`src/rtl/serial_full_subtractor.sv`:
```
// Bit-serial A - B - Bin subtractor: one full-subtractor cell plus a borrow flop,
// LSB first, one bit per clock, start/done handshake.
module serial_full_subtractor #(
  parameter int WIDTH = 8
) (
  input  logic             clk,
  input  logic             rst,
  input  logic             start,
  input  logic [WIDTH-1:0] a,
  input  logic [WIDTH-1:0] b,
  input  logic             bin,
  output logic             busy,
  output logic             done,
  output logic [WIDTH-1:0] diff,
  output logic             bout
);

  localparam int CNT_W = $clog2(WIDTH + 1);
  localparam logic [CNT_W-1:0] LAST_CNT = CNT_W'(WIDTH - 1);
  localparam logic [CNT_W-1:0] CNT_ONE  = CNT_W'(1);

  typedef enum logic [0:0] {
    IDLE  = 1'b0,
    SHIFT = 1'b1
  } state_t;

  // Returns {borrow_out, difference} for one bit position.
  function automatic logic [1:0] fs_cell(input logic x, input logic y, input logic bi);
    fs_cell = {(~x & y) | (~(x ^ y) & bi), x ^ y ^ bi};
  endfunction

  state_t           state_r;
  state_t           state_next_s;
  logic [WIDTH-1:0] a_sh_r;
  logic [WIDTH-1:0] b_sh_r;
  logic [WIDTH-1:0] diff_sh_r;
  logic [WIDTH-1:0] diff_sh_next_s;
  logic [CNT_W-1:0] cnt_r;
  logic             borrow_r;
  logic             busy_r;
  logic             done_r;
  logic [WIDTH-1:0] diff_r;
  logic             bout_r;
  logic [1:0]       cell_s;
  logic             last_s;
  logic             load_s;
  logic             step_s;
  logic             finish_s;

  assign cell_s = fs_cell(a_sh_r[0], b_sh_r[0], borrow_r);
  assign last_s = (cnt_r == LAST_CNT);
  // New difference bit enters at the MSB; the oldest partial bit falls off the LSB.
  assign diff_sh_next_s = WIDTH'({cell_s[0], diff_sh_r} >> 1'b1);

  // State register.
  always_ff @(posedge clk) begin
    if (rst) begin
      state_r <= IDLE;
    end else begin
      state_r <= state_next_s;
    end
  end

  // Next-state logic.
  always_comb begin
    state_next_s = state_r;
    case (state_r)
      IDLE: begin
        if (start) begin
          state_next_s = SHIFT;
        end else begin
          state_next_s = IDLE;
        end
      end
      SHIFT: begin
        if (last_s) begin
          state_next_s = IDLE;
        end else begin
          state_next_s = SHIFT;
        end
      end
      default: state_next_s = IDLE;
    endcase
  end

  // Datapath control decoded from the current state.
  always_comb begin
    load_s   = 1'b0;
    step_s   = 1'b0;
    finish_s = 1'b0;
    case (state_r)
      IDLE: begin
        load_s = start;
      end
      SHIFT: begin
        step_s   = 1'b1;
        finish_s = last_s;
      end
      default: begin
        load_s   = 1'b0;
        step_s   = 1'b0;
        finish_s = 1'b0;
      end
    endcase
  end

  // Operand shifters, borrow flop, bit counter and registered results.
  always_ff @(posedge clk) begin
    if (rst) begin
      a_sh_r    <= {WIDTH{1'b0}};
      b_sh_r    <= {WIDTH{1'b0}};
      diff_sh_r <= {WIDTH{1'b0}};
      cnt_r     <= {CNT_W{1'b0}};
      borrow_r  <= 1'b0;
      busy_r    <= 1'b0;
      done_r    <= 1'b0;
      diff_r    <= {WIDTH{1'b0}};
      bout_r    <= 1'b0;
    end else begin
      done_r <= finish_s;
      if (load_s) begin
        a_sh_r   <= a;
        b_sh_r   <= b;
        borrow_r <= bin;
        cnt_r    <= {CNT_W{1'b0}};
        busy_r   <= 1'b1;
      end else if (step_s) begin
        a_sh_r    <= a_sh_r >> 1'b1;
        b_sh_r    <= b_sh_r >> 1'b1;
        borrow_r  <= cell_s[1];
        cnt_r     <= cnt_r + CNT_ONE;
        diff_sh_r <= diff_sh_next_s;
        // Results only move on the final bit so they hold through the next operation.
        if (finish_s) begin
          busy_r <= 1'b0;
          diff_r <= diff_sh_next_s;
          bout_r <= cell_s[1];
        end
      end
    end
  end

  assign busy = busy_r;
  assign done = done_r;
  assign diff = diff_r;
  assign bout = bout_r;

endmodule

```
`config.mk`:
```
export PLATFORM = asap7
export DESIGN_NAME = serial_full_subtractor
export DESIGN_NICKNAME = d
export VERILOG_FILES = /design/src/rtl/serial_full_subtractor.sv
export SDC_FILE = /design/constraint.sdc
export NUM_CORES = 1
export LEC_CHECK = 0
export BUFFER_PORTS_ARGS = -buffer_cell BUFx2_ASAP7_75t_R
export CAP_MARGIN = 30
export CORE_UTILIZATION = 56
export CORNER = WC
export CTS_BUF_LIST = BUFx2_ASAP7_75t_R
export DETAILED_ROUTE_END_ITERATION = 7
export PLACE_DENSITY_LB_ADDON = 0.15
export SLEW_MARGIN = 20
export SYNTH_ARGS = -nofsm -noshare
export SYNTH_HDL_FRONTEND = slang
export SYNTH_SLANG_ARGS = --single-unit
```
`constraint.sdc`:
```
# times in ps, capacitances in fF
create_clock -name clk -period 430 [get_ports clk]
set_input_delay 21.5 -clock clk [delete_from_list [all_inputs] [get_ports clk]]
set_output_delay 21.5 -clock clk [all_outputs]
set_load 5 [all_outputs]
```
## Word level (Yosys, flattened, before mapping)

Cells that the tools add are included.

| cells by class | value |
|---|---|
| reductions and logical operators | 6 |
| bitwise logic cells | 9 |
| add/subtract/negate cells | 1 |
| multiplexer cells | 15 |
| equality and inequality tests | 1 |

Operator list:

| kind | count |
|---|---|
| $mux W8 | 4 |
| $mux W1 | 10 |
| $add A4 B1 Y4 const B | 1 |
| $eq A4 B3 Y1 const B | 1 |
| $not A1 Y1 | 4 |
| $reduce_and A2 Y1 | 2 |
| $reduce_bool A2 Y1 | 2 |
| $reduce_and A3 Y1 | 1 |
| $and A1 B1 Y1 | 2 |
| $pmux W1 S2 | 1 |
| $reduce_or A2 Y1 | 1 |
| $xor A1 B1 Y1 | 2 |
| $or A1 B1 Y1 | 1 |

| word-level totals | value |
|---|---|
| logic and storage cells | 42 |
| input bits | 20 |
| output and inout port bits | 11 |
| register bits after elaboration | 41 |

## Depth between registers and ports, before layout

Gate-level depths: netlist (run 1).

| logic depth | value |
|---|---|
| word-level depth | 6 |
| gate-level depth with buffers | 5 |
| gate-level depth less buffers | 4 |

## Worst setup path before layout (run 1)

No wires, ideal clock.

| path | value |
|---|---|
| kind | register -> register |
| from | register cnt_r[0] |
| to | register diff_r[7], in the netlist diff[7] |
| cell stages (with the launch flop) | 5 |
| data required time | 400.1 ps |
| clock period less this slack | 322.9 ps |
| arrival time | 293.0 ps |
| path slack | 107.1 ps |
| library setup time | 29.9 ps |
| buffers on the path | 1 |
| path through | DFFHQNx1 OR4x2 OR3x1 BUFx6f OAI22x1 |

| on the way | value |
|---|---|
| longest elaborated chain between the ends | 3 |

RTL lines:

| element | line | text |
|---|---|---|
| from (decl) | 38 | `logic [CNT_W-1:0] cnt_r;` |
| from (signal assigned) | 113 | `cnt_r <= {CNT_W{1'b0}};` |
| from (signal assigned) | 125 | `cnt_r <= {CNT_W{1'b0}};` |
| from (signal assigned) | 131 | `cnt_r <= cnt_r + CNT_ONE;` |
| $eq A4 B3 Y1 | 51 | `assign last_s = (cnt_r == LAST_CNT);` |
| $mux W1 | 91 | `case (state_r)` |
| $reduce_and A3 Y1 (no source line) | n/a |  |
| to (signal assigned) | 117 | `diff_r <= {WIDTH{1'b0}};` |
| to (signal assigned) | 136 | `diff_r <= diff_sh_next_s;` |
| to (decl) | 42 | `logic [WIDTH-1:0] diff_r;` |

No other way between the ends.
A chain may end at the register's enable or synchronous reset.

## Worst setup path in the final report (run 1)

Same ends and word-level chain as after synthesis.

==> results of run 1 <==
==> worst max path at each step <==
stage                   from      end  slack, ps  depth (start not counted)
global route        cnt_r[0]  diff[3]         51                          3
floorplan           cnt_r[0]  diff[7]        107                          4
CTS                 cnt_r[0]  diff[7]         61                          3
finish              cnt_r[0]  diff[7]         60                          3
global placement         rst  diff[3]         78                          5
detailed placement       rst  diff[7]         68                          5
==> logic make-up after synthesis <==
kind of cell	synth area share (%)
compound gates	29.4
xor+xnor	1.30
simple gates	12.3
buf+inv	11.0
fa+ha+maj	0.791
flops	45.2
==> sequential cells by signal, indices dropped and copies added, names as in the netlist, 4 cells and up <==
register and cells:
a_sh_r 8, b_sh_r 8, diff 8, diff_sh_r 7, cnt_r 4
==> Yosys cell counts <==
cell type	instances	area (um2)
BUFx6f_ASAP7_75t_R	1	0.146
OA211x2_ASAP7_75t_R	23	2.68
INVx2_ASAP7_75t_R	1	0.0583
OA21x2_ASAP7_75t_R	1	0.102
XNOR2x1_ASAP7_75t_R	1	0.175
BUFx3_ASAP7_75t_R	4	0.350
NOR2x1_ASAP7_75t_R	2	0.175
FAx1_ASAP7_75t_R	1	0.204
AOI211x1_ASAP7_75t_R	15	2.62
AO21x1_ASAP7_75t_R	2	0.175
BUFx4f_ASAP7_75t_R	1	0.117
OAI21x1_ASAP7_75t_R	3	0.350
BUFx2_ASAP7_75t_R	15	1.09
OR4x2_ASAP7_75t_R	1	0.117
OR3x1_ASAP7_75t_R	5	0.437
XOR2x2_ASAP7_75t_R	1	0.160
BUFx5_ASAP7_75t_R	1	0.117
NAND2x1_ASAP7_75t_R	24	2.10
OAI22x1_ASAP7_75t_R	9	1.31
AND3x1_ASAP7_75t_R	4	0.350
DFFHQNx1_ASAP7_75t_R	40	11.7
AOI21x1_ASAP7_75t_R	3	0.350
INVx1_ASAP7_75t_R	22	0.962
==> through the flow <==
stage          total power (W)  setup WS, ps
5_1_grt               0.000166          51.2
6_report              0.000161          60.0
4_1_cts               0.000163          61.3
3_3_place_gp          0.000122          78.2
2_1_floorplan         0.000120           107
3_5_place_dp          0.000123          67.6
==> routing by layer <==
layer	global-route usage, %	up-vias	part of all wire, %
M7	0	-	0
M6	0	0	0
M4	3.11	22	9.4
M3	12.8	75	48
M2	14.0	830	38
M5	2.47	0	3.7
M1	-	676	-
==> cell type report <==
class                      count  share of cell area, %
clock buffer                   5                   1.23
clock inverter                 3                  0.736
inverter                      23                   3.44
multi-input combinational     95                   38.1
sequential                    40                   39.3
tap                           48                   4.71
timing repair buffer          51                   12.5
==> cell usage in the layout, fill, tap and decap left out, drive strengths merged <==
cell type and count:
OA21 1, INV 26, AOI211 15, XNOR2 1, OAI22 9, FA 1
BUF 56, OA211 23, OR4 1, AO21 2, OR3 5, NAND2 24
DFFHQN 40, XOR2 1, AND3 4, AOI21 3, NOR2 2, OAI21 3
==> power breakdown <==
part	internal, W	leakage, nW	switching [W]	total (W)
Clock	0.0000118	7.90	0.0000287	0.0000405
Sequential	0.0000919	108	0.00000372	0.0000957
Combinational	0.0000124	196	0.0000127	0.0000253
==> worst max-delay path, cell delays in order (launching register included) <==
cell and delay, ps:
DFFHQNx1_ASAP7_75t_R 121, OR4x2_ASAP7_75t_R 90, OR3x1_ASAP7_75t_R 99, OAI22x1_ASAP7_75t_R 35
==> results.md, run 1 <==
- The row count is 24.
- The critical path class is flop to flop.
- Summing every instance area after synthesis gives around 26 um2.
- The source of the worst hold timing path is rst.
- The total number of vias is approximately 1600.
- The initial utilization of the core area, before any placement, comes to roughly 60%.
- The first-pass GRT wire length is approximately 660 um.
- The largest net degree at the start of global routing is 31.
- The remaining design rule violation count is 0.
- The number of nets handed over by synthesis was 201.
- For this run, the share of the core covered by cells in the final layout is between 60 and 70%.
- Synthesis produced 180 cells.
- At the pin with the least slew margin, the transition time is ~190 ps.
- After the last flow step, the layout net total stands at approximately 240.
- The number of top-level pins is 31.
- The repair_antennas step left the layout with diodes totalling 0.
- The run finished with clean final reports.
- Fill cells in the final layout number between 200 and 250.
- The chip height is just under 9 um.
- The count of nets left with antenna violations once routing finished came out at 0.
- In this run the tightest slew margin relative to its limit is 40.1%.
- The sequential-to-total area share from yosys stat is between 40% and 50%.
- The routed wire length is 381 um.
- Hold repair after CTS inserted 17 buffers.
- In this run the tool buffered the top-level ports with 30 buffer cells.
- On the final layout, the worst clock skew is around 9 ps.
- The register cell area after layout is between 10 and 15 um2.
- The post-layout minimum cycle time is about 370 ps.
- The max-capacitance violation count is 0.
- The M2 wire length is about 150 um.
- The cell depth of the worst min-delay path is 2.
- The per-cell routed wire length is approximately 1.4 um.
- The later-pin clock latency in the skew report is 81 ps.
- The number of cells on the worst reg-to-reg path is 3.
- The layout overhead on the synthesized area is 15.0%.
- With fillers left out, the area of the finished cells amounts to 29.7 um2.
- Excluding fillers, the count of instances in the completed layout stands at roughly 270.
- The global router's overall resource usage is under 10%.
- The final count of pins violating max slew is 0.
- The final worst-path cycle share is ~86%.
- The post-cts gate resize count is 0.
- Summing all multi-input logic gate instances after layout gives around 11 um2.
- In this run the cell area measured after placement is between 20 and 30 um2.
- After global routing the overflow that remains totals 0.
- The root buffer cell is BUFx2_ASAP7_75t_R.
- For the worst setup path, the data arrival time is ~430 ps.
- Of all nets on the critical path, the largest fanout is 10.
- In this run the standard cell core region covers 43.7 um2.
- A synthesized cell averages 0.143 um2.
- The routed design uses 183 um of M3 wire.
- TritonCTS built the clock tree.
- The count of endpoints failing setup in the final report is 0.
- The violation count after the first detailed-route iteration is 27.
- In this run the critical register-to-register path is captured at diff[7].
- From left edge to right edge, the die measures between 8 and 9 um.
- The number of hold violations in the final report was 0.
- The number of global-route vias before repair was between 1500 and 2000.
- The total leakage power is around 310 nW.
- The wire length on M4 is between 30 and 40 um.
- The H-tree depth is 2.
- Setup slack on the worst reg-to-reg path comes out at 60 ps.
- The total negative slack is 0 ps.
- The flop and latch count out of synthesis is 40.
- The detail-routed via count per cell is 6.05.
- Setup repair after global routing left no endpoint under its margin.
- The terminating pin of the worst hold path is cnt_r[1].
- The number of setup buffers added after CTS is 0.
- The timing-limited maximum frequency is between 2 and 3 GHz.
- The power per unit of standard cell area is 5440 mW/mm2.
- The clock transition time at the flip-flop clock pins of the worst setup and hold paths is 56 ps.
- Cells with a size suffix above 1 make up between 30% and 40% of the layout.
- The floorplan step defined a die boundary enclosing between 70 and 80 um2.
- For this run, the number of Yosys warnings is 1.
- STA classifies the critical path startpoint as a flop.
- Routability-driven placement finished with a final weighted congestion of 0.487.
- At the worst endpoint, the required time is about 490 ps.
- The cell total after placement is 240.
- The final hold slack is between 8 and 9 ps.
- Across the VDD grid, the largest voltage drop is 1.42 mV.
- The type of the most critical hold path is primary input to flop.
- The clock net in this run drives a total of 40 sinks.
- The number of buffers inserted during clock tree synthesis is 5.
- Summed over all nets, the half-perimeter wirelength after detailed placement is about 270 um.
- The kind of end point of the critical path is a flop.
- The first detailed-routing pass took 4 iterations.
- The startpoint identified for the worst register-to-register timing path is cnt_r[0].
- The number of distinct library cell variants in the gate-level netlist after synthesis is 23.
- The clock passes through at most 2 buffers.
Power figures use the tool's default switching activity.
==> inputs of run 2 (changes only) <==
--- a/config.mk
+++ b/config.mk
@@ -5,8 +5,10 @@
 export SDC_FILE = /design/constraint.sdc
 export NUM_CORES = 1
 export LEC_CHECK = 0
+export ABC_AREA = 1
 export BUFFER_PORTS_ARGS = -buffer_cell BUFx2_ASAP7_75t_R
 export CAP_MARGIN = 30
+export CORE_MARGIN = 3
 export CORE_UTILIZATION = 56
 export CORNER = WC
 export CTS_BUF_LIST = BUFx2_ASAP7_75t_R
==> run 2 against run 1 <==
Wire length increased by 35%. Sequential share of layout area decreased by 5.3 points. Total power increased by 1.2%. Worst setup slack got worse by 13 ps. Via count increased by 19%. Final area increased by 16%. First-iteration DRC count increased by 120%. Cell count increased by 23%. Combinational power increased by 17%. Sequential power decreased by 2.7%. Synthesized cell count increased by 14%. Synthesized area increased by 8.2%. Largest power group unchanged.
==> results.md, run 2 <==
- The largest family of logic cells by synthesized area is compound AO/OA/AOI/OAI gates (unchanged).
- The diode insertion count for antenna repair is 0 (unchanged).
- The utilization of the core after routing is 72.5% (was 67.9%).
- The data arrival time of the critical path is 439 ps (was 427 ps).
- Cells along the critical path: INVx2 > NOR2x2 > NAND2x1 > AOI21x1 (was OR4x2 > OR3x1 > OAI22x1).
- The synthesized-area fraction occupied by adder cells was 0.731% (was 0.791%).
- The commonest register cell after synthesis is DFFHQNx1_ASAP7_75t_R (unchanged).
- The number of buffer and inverter instances along the worst setup path is 1 (was 0).
- The required time reported for the critical path endpoint was 486 ps (was 487 ps).
- The overall die width was 13.1 um (was 8.79 um).
- The type of the most critical hold path is primary input to flop (unchanged).
- The cell taking the most area after synthesis is DFFHQNx1_ASAP7_75t_R (unchanged).
- Biggest area contributors in the synthesized netlist: DFFHQNx1_ASAP7_75t_R (42%), AOI21x1_ASAP7_75t_R (10%), AOI22x1_ASAP7_75t_R (8.9%), INVx1_ASAP7_75t_R (6.1%), NAND2x1_ASAP7_75t_R (5.9%) (was DFFHQNx1_ASAP7_75t_R (45%), OA211x2_ASAP7_75t_R (10%), AOI211x1_ASAP7_75t_R (10%), NAND2x1_ASAP7_75t_R (8.1%), OAI22x1_ASAP7_75t_R (5.1%)).
- The detail-routed via count per cell came to 5.87 (was 6.05).
- The final weighted congestion in routability-driven placement is 0.489 (was 0.487).
- Highest-count cells in the layout ignoring fill and taps: BUFx2_ASAP7_75t_R (77), DFFHQNx1_ASAP7_75t_R (40), INVx1_ASAP7_75t_R (39) (was BUFx2_ASAP7_75t_R (56), DFFHQNx1_ASAP7_75t_R (40), NAND2x1_ASAP7_75t_R (24)).
- The layout overhead on the synthesized area was 22.9% (was 15.0%).
- The area of all placed cells without fillers is 34.3 um2 (was 29.7 um2).
- The net count reported at finish came to 296 (was 237).
- The cell type group with the largest total delay on the critical path is flip-flops (was simple AND/OR/NAND/NOR gates).
- The number of distinct library cell variants in the gate-level netlist after synthesis is 22 (was 23).
- The post-layout minimum cycle time came to 383 ps (was 370 ps).
- The power per unit of standard cell area came to 4760 mW/mm2 (was 5440 mW/mm2).
- The slew of the pin with the lowest slew margin came to 181 ps (was 192 ps).
- The final hold slack is 8.68 ps (was 8.46 ps).
- The global router's overall resource usage is 3.92% (was 6.62%).
- The number of nets produced by synthesis is 227 (was 201).
- The share of cells above drive strength 1 is 37.7% (was 39.6%).
- The post-cts gate resize count came to 0 (unchanged).
- The first-pass GRT wire length is 866 um (was 660 um).
- The total leakage power is 375 nW (was 311 nW).
- The final worst slack was 46.6 ps (was 60.0 ps).
- The root buffer cell was BUFx2_ASAP7_75t_R (unchanged).
- The largest net degree at the start of global routing is 28 (was 31).
- The clock transition time at the flip-flop clock pins of the worst setup and hold paths came to 57 ps (was 56 ps).
- The startpoint class of the critical path is a flop (unchanged).
- The tightest slew margin relative to the limit is 43.6% (was 40.1%).
- The highest signal layer in the routed design is M5 (unchanged).
- The H-tree depth is 2 (unchanged).
- The number of hold buffers added after cts is 36 (was 17).
- The floorplan die area is 171 um2 (was 77.3 um2).
- The max-capacitance violation count was 0 (unchanged).
- The total negative slack is 0 ps (unchanged).
- The critical path class is flop to flop (unchanged).
- The number of setup buffers added after CTS is 0 (unchanged).
- The number of top-level pins is 31 (unchanged).
- The remaining antenna violation count after routing is 0 (unchanged).
- The row count came to 25 (was 24).
- The library cell with the highest instance count after synthesis is DFFHQNx1_ASAP7_75t_R (unchanged).
- The maximum net fanout on the critical path is 17 (was 10).
- The final count of pins violating max slew is 0 (unchanged).
- The core region area is 47.4 um2 (was 43.7 um2).
- The per-cell routed wire length is 1.58 um (was 1.44 um).
- The total global routing overflow is 0 (unchanged).
- List of most frequent post-synthesis cells: DFFHQNx1_ASAP7_75t_R (40), INVx1_ASAP7_75t_R (39), AOI21x1_ASAP7_75t_R (25) (was DFFHQNx1_ASAP7_75t_R (40), NAND2x1_ASAP7_75t_R (24), OA211x2_ASAP7_75t_R (23)).
- The basic-gate share of the synthesized area counting and, or, nand and nor cells came to 16.4% (was 12.3%).
- The detailed placement HPWL is 383 um (was 275 um).
- The Yosys warning count is 1 (unchanged).
- The timing-limited maximum frequency came to 2.61 GHz (was 2.70 GHz).
- The remaining design rule violation count was 0 (unchanged).
- The sequential-to-total area share from yosys stat is 41.8% (was 45.2%).
- The mean cell area of the mapped netlist is 0.136 um2 (was 0.143 um2).
- The placed instance area came to 30.8 um2 (was 27.9 um2).
- The number of hold violations in the final report was 0 (unchanged).
- The worst clock skew came to 7.52 ps (was 8.90 ps).
- The largest incremental delay on the critical path is 141 ps (was 121 ps).
- The number of buffers inserted during clock tree synthesis is 5 (unchanged).
- The chip height is 13.1 um (was 8.79 um).
- The flop and latch count out of synthesis is 40 (unchanged).
- The top cell type's share of synthesized area is 41.8% (was 45.2%).
- The xor/xnor share of the synthesized area is 0.574% (was 1.30%).
- The wire length on M4 is 63 um (was 36 um).
- The count of buffers from port buffering came to 30 (unchanged).
- The post-synth design cell area was 27.9 um2 (was 25.8 um2).
- The number of clock sinks is 40 (unchanged).
- The largest voltage drop on the vdd net is 1.60 mV (was 1.42 mV).
- The starting density of the core was 59.0% (about the same).
- The compound-cell area share of the yosys netlist is 29.4% (about the same).
- The deepest clock path buffer count came to 2 (unchanged).
- The leading cell type in the layout, fill and taps excluded is BUFx2_ASAP7_75t_R (unchanged).
- The total number of vias is 1913 (was 1603).
- The final worst-path cycle share is 89.2% (was 86.1%).
- The count of TritonRoute iterations in the first routing pass is 2 (was 4).
- The later-pin clock latency in the skew report was 79 ps (was 81 ps).
- The standard cell with the maximum stage delay on the critical path is DFFHQNx1_ASAP7_75t_R (unchanged).
- The number of instances in the synthesized netlist is 206 (was 180).
- The routed wire length is 515 um (was 381 um).
- Setup repair after global routing missed its margin: no (unchanged).
- The worst setup timing slack at the placement stage is 55.0 ps (was 67.6 ps).
- Outcome: finished clean (unchanged).
- The CTS tree is done (unchanged).
- The kind of end point of the critical path is a flop (unchanged).
- The count of endpoints failing setup in the final report is 0 (unchanged).
- The M2 wire length was 182 um (was 146 um).
- The number of global-route vias before repair came to 1915 (was 1576).
- The M3 wirelength from detailed routing is 243 um (was 183 um).
- The async set-or-reset flop fraction in the synthesized netlist is 0% (unchanged).
- The violation count after the first detailed-route iteration is 59 (was 27).
==> run 2: logic make-up after synthesis <==
family | after synthesis
xor gates and xnor gates | 1
adders and majority gates | 1
AOI/OAI and AO/OA | 68
and+or+nand+nor | 42
DFF | 40
buffers and inverters | 54
==> run 2: final cells by class <==
| cell class | instances | area [um2] |
|---|---|---|
| Sequential cell | 40 | 11.7 |
| Clock inverter | 1 | 0.0583 |
| Fill cell | 263 | 13.0 |
| Timing Repair Buffer | 73 | 5.54 |
| Multi-Input combinational cell | 112 | 13.2 |
| Clock buffer | 7 | 0.510 |
| Inverter | 43 | 1.94 |
| Tap cell | 50 | 1.46 |
==> run 2: per-layer routing <==
metal | up-vias | track usage, %
M7 | - | 0
M6 | 0 | 0
M5 | 0 | 1.52
M4 | 20 | 2.79
M3 | 67 | 7.49
M2 | 1029 | 7.39
M1 | 797 | -
==> run 2: power breakdown <==
| part | switching (W) | internal [W] |
|---|---|---|
| clock | 0.0000274 | 0.0000133 |
| sequential | 0.00000197 | 0.0000910 |
| combinational | 0.0000161 | 0.0000132 |
| total | 0.0000455 | 0.000117 |
==> run 2: worst register-to-register path: stages (launching register included) <==
cell,delay (ps)
DFFHQNx1_ASAP7_75t_R,141
INVx2_ASAP7_75t_R,70
NOR2x2_ASAP7_75t_R,91
NAND2x1_ASAP7_75t_R,36
AOI21x1_ASAP7_75t_R,21
==> run 2: worst paths after layout <==
check	end	slack [ps]	depth (start not counted)	from
max	b_sh_r[3]	47	4	state_r
min	a_sh_r[0]	9	4	start
max reg2reg	b_sh_r[3]	47	4	state_r
min reg2reg	busy	81	1	busy
==> run 2: per-stage QoR <==
stage          power (W)  std cells
2_1_floorplan   0.000117        206
3_3_place_gp    0.000121        280
3_5_place_dp    0.000122        280
4_1_cts         0.000163        324
5_1_grt         0.000168        326
6_report        0.000163        326
==> inputs of run 3 (changes only) <==
--- a/config.mk
+++ b/config.mk
@@ -9,10 +9,12 @@
 export BUFFER_PORTS_ARGS = -buffer_cell BUFx2_ASAP7_75t_R
 export CAP_MARGIN = 30
 export CORE_MARGIN = 3
-export CORE_UTILIZATION = 56
+export CORE_UTILIZATION = 53
 export CORNER = WC
 export CTS_BUF_LIST = BUFx2_ASAP7_75t_R
 export DETAILED_ROUTE_END_ITERATION = 7
+export HOLD_SLACK_MARGIN = 6.0
+export MAX_ROUTING_LAYER = M5
 export PLACE_DENSITY_LB_ADDON = 0.15
 export SLEW_MARGIN = 20
 export SYNTH_ARGS = -nofsm -noshare
==> constraint.sdc (replaced) <==
# times in ps, capacitances in fF
create_clock -name clk -period 350 [get_ports clk]
set_input_delay 17.5 -clock clk [delete_from_list [all_inputs] [get_ports clk]]
set_output_delay 17.5 -clock clk [all_outputs]
set_load 5 [all_outputs]
==> run 3 against run 2 <==
Global-route usage is 1.1 points higher. Worst setup slack worse by 38 ps. Total power is 22% higher. Clock skew is 0.20 ps lower. Wire length is 5.0% higher. Non-clock buffer count is 7 higher. First-iteration DRC count is 76% lower. Register-to-register slack worse by 38 ps. Die area is 3.1% higher. Via count is 2.2% lower. Largest power group unchanged.
==> results.md, run 3 (synthesis results as in run 2) <==
- The flop-to-flop setup slack is 8 ps (was 47 ps).
- The global router's overall resource usage is 5.02% (was 3.92%).
- The root buffer cell is BUFx2_ASAP7_75t_R (unchanged).
- The total global routing overflow is 0 (unchanged).
- The power per unit of standard cell area is 5710 mW/mm2 (was 4760 mW/mm2).
- The critical path class is flop to flop (unchanged).
- The H-tree depth was 2 (unchanged).
- The layout overhead on the synthesized area is 25.3% (was 22.9%).
- The floorplan die area is 176 um2 (was 171 um2).
- The number of global-route vias before repair came to 1884 (was 1915).
- The net count reported at finish came to 303 (was 296).
- The chip height is 13.3 um (was 13.1 um).
- The remaining antenna violation count after routing came to 0 (unchanged).
- The highest signal layer in the routed design is M5 (unchanged).
- The post-cts gate resize count is 0 (unchanged).
- The count of cells along the worst register-to-register path is 5 (was 4).
- The core region area is 50.8 um2 (was 47.4 um2).
- The violation count after the first detailed-route iteration was 14 (was 59).
- The M3 wirelength from detailed routing came to 264 um (was 243 um).
- The starting density of the core is 55.0% (was 59.0%).
- The wire length on M4 was 54 um (was 63 um).
- The overall die width is 13.3 um (was 13.1 um).
- The startpoint class of the critical path is a flop (unchanged).
- The slew of the pin with the lowest slew margin is 151 ps (was 181 ps).
- The number of top-level pins is 31 (unchanged).
- The number of hold violations in the final report is 0 (unchanged).
- The final hold slack is 12.8 ps (was 8.68 ps).
- The deepest clock path buffer count is 2 (unchanged).
- The worst clock skew is 7.32 ps (was 7.52 ps).
- The largest net degree at the start of global routing is 20 (was 28).
- The terminating pin of the worst hold path is borrow_r (was a_sh_r[0]).
- Outcome: finished clean (unchanged).
- The final worst slack was 8.30 ps (was 46.6 ps).
- The count of endpoints failing setup in the final report was 0 (unchanged).
- The total negative slack is 0 ps (unchanged).
- The max-capacitance violation count is 0 (unchanged).
- The timing-limited maximum frequency came to 2.93 GHz (was 2.61 GHz).
- The post-layout minimum cycle time was 342 ps (was 383 ps).
- The leading cell type in the layout, fill and taps excluded is BUFx2_ASAP7_75t_R (unchanged).
- The later-pin clock latency in the skew report is 81 ps (was 79 ps).
- The remaining design rule violation count is 0 (unchanged).
- The per-cell routed wire length is 1.62 um (was 1.58 um).
- The total number of vias is 1871 (was 1913).
- The final weighted congestion in routability-driven placement was 0.538 (was 0.489).
- The count of buffers from port buffering is 30 (unchanged).
- The final worst-path cycle share is 97.6% (was 89.2%).
- The detail-routed via count per cell was 5.60 (was 5.87).
- The CTS tree is done (unchanged).
- The diode insertion count for antenna repair is 0 (unchanged).
- The number of buffers inserted during clock tree synthesis was 5 (unchanged).
- The tightest slew margin relative to the limit came to 52.8% (was 43.6%).
- The largest voltage drop on the vdd net came to 1.19 mV (was 1.60 mV).
- The row count is 26 (was 25).
- The cell depth of the worst min-delay path is 5 (was 4).
- The utilization of the core after routing came to 68.9% (was 72.5%).
- Highest-count cells in the layout ignoring fill and taps: BUFx2_ASAP7_75t_R (78), DFFHQNx1_ASAP7_75t_R (40), INVx1_ASAP7_75t_R (39) (was BUFx2_ASAP7_75t_R (77), DFFHQNx1_ASAP7_75t_R (40), INVx1_ASAP7_75t_R (39)).
- The count of TritonRoute iterations in the first routing pass came to 3 (was 2).
- The M2 wire length was 200 um (was 182 um).
- The total leakage power came to 390 nW (was 375 nW).
- The number of clock sinks is 40 (unchanged).
- The data arrival time of the critical path is 405 ps (was 439 ps).
- The final count of pins violating max slew came to 0 (unchanged).
- The detailed placement HPWL was 378 um (was 383 um).
- The required time reported for the critical path endpoint is 413 ps (was 486 ps).
- The type of the most critical hold path was primary input to flop (unchanged).
- The clock transition time at the flip-flop clock pins of the worst setup and hold paths came to 57 ps (about the same).
- The capture point of the worst reg-to-reg path is b_sh_r[2] (was b_sh_r[3]).
- The maximum net fanout on the critical path is 10 (was 17).
- The kind of end point of the critical path is a flop (unchanged).
- The source of the worst hold timing path is bin (was start).
- The worst setup timing slack at the placement stage is 9.71 ps (was 55.0 ps).
- The reg-to-reg critical path startpoint was state_r (unchanged).
- The share of cells above drive strength 1 came to 39.0% (was 37.7%).
- The first-pass GRT wire length was 884 um (was 866 um).
- The routed wire length is 541 um (was 515 um).
==> run 3: changes by cell type in the layout (fill, tap and decap cells not counted) <==
cell,change
BUFx2_ASAP7_75t_R,+1
BUFx3_ASAP7_75t_R,+1
INVx2_ASAP7_75t_R,+1
BUFx10_ASAP7_75t_R,-1
BUFx6f_ASAP7_75t_R,+4
==> run 3: critical path: stages (launching register included) <==
cell,delay (ps)
DFFHQNx1_ASAP7_75t_R,129
INVx2_ASAP7_75t_R,59
BUFx6f_ASAP7_75t_R,51
BUFx3_ASAP7_75t_R,37
AOI22x1_ASAP7_75t_R,18
AOI21x1_ASAP7_75t_R,26
==> run 3: layer usage <==
layer	global-route usage [%]	vias up
M1	-	810
M2	7.33	977
M3	7.65	64
M4	2.43	20
M5	1.43	0
M6	-	0
M7	-	-
==> run 3: worst max path at each step <==
stage | from | end
2_1_floorplan | b_sh_r[0] | diff_sh_r[7]
3_3_place_gp | state_r | a_sh_r[2]
3_5_place_dp | state_r | b_sh_r[5]
4_1_cts | state_r | b_sh_r[5]
5_1_grt | state_r | b_sh_r[2]
6_report | state_r | b_sh_r[2]
==> run 3: layout make-up <==
class	instances	area, um2
multi-input combinational	112	13.2
clock inverter	2	0.117
sequential	40	11.7
clock buffer	5	0.365
tap	52	1.52
timing repair buffer	80	6.23
inverter	43	1.94
fill	264	15.8
==> run 3: report_power, final <==
group	total, W	switching, W	internal [W]
clock	0.0000468	0.0000340	0.0000127
sequential	0.000114	0.00000222	0.000112
combinational	0.0000391	0.0000208	0.0000180
total	0.000200	0.0000571	0.000142
==> run 3: what timing repair did <==
action,4_1_cts,5_1_grt
endpoints found under the hold margin,26,0
pin swaps,1,1
hold buffers,38,0
setup buffers,0,4
endpoints found under the setup margin,1,16
==> run 3: through the flow <==
stage	power, W	area [um2]	std cells
final	0.000200	35.0	334
after global routing	0.000206	35.0	334
after CTS	0.000199	34.6	330
after detailed placement	0.000151	31.3	285
after global placement	0.000150	31.3	285
after floorplan	0.000144	27.9	206
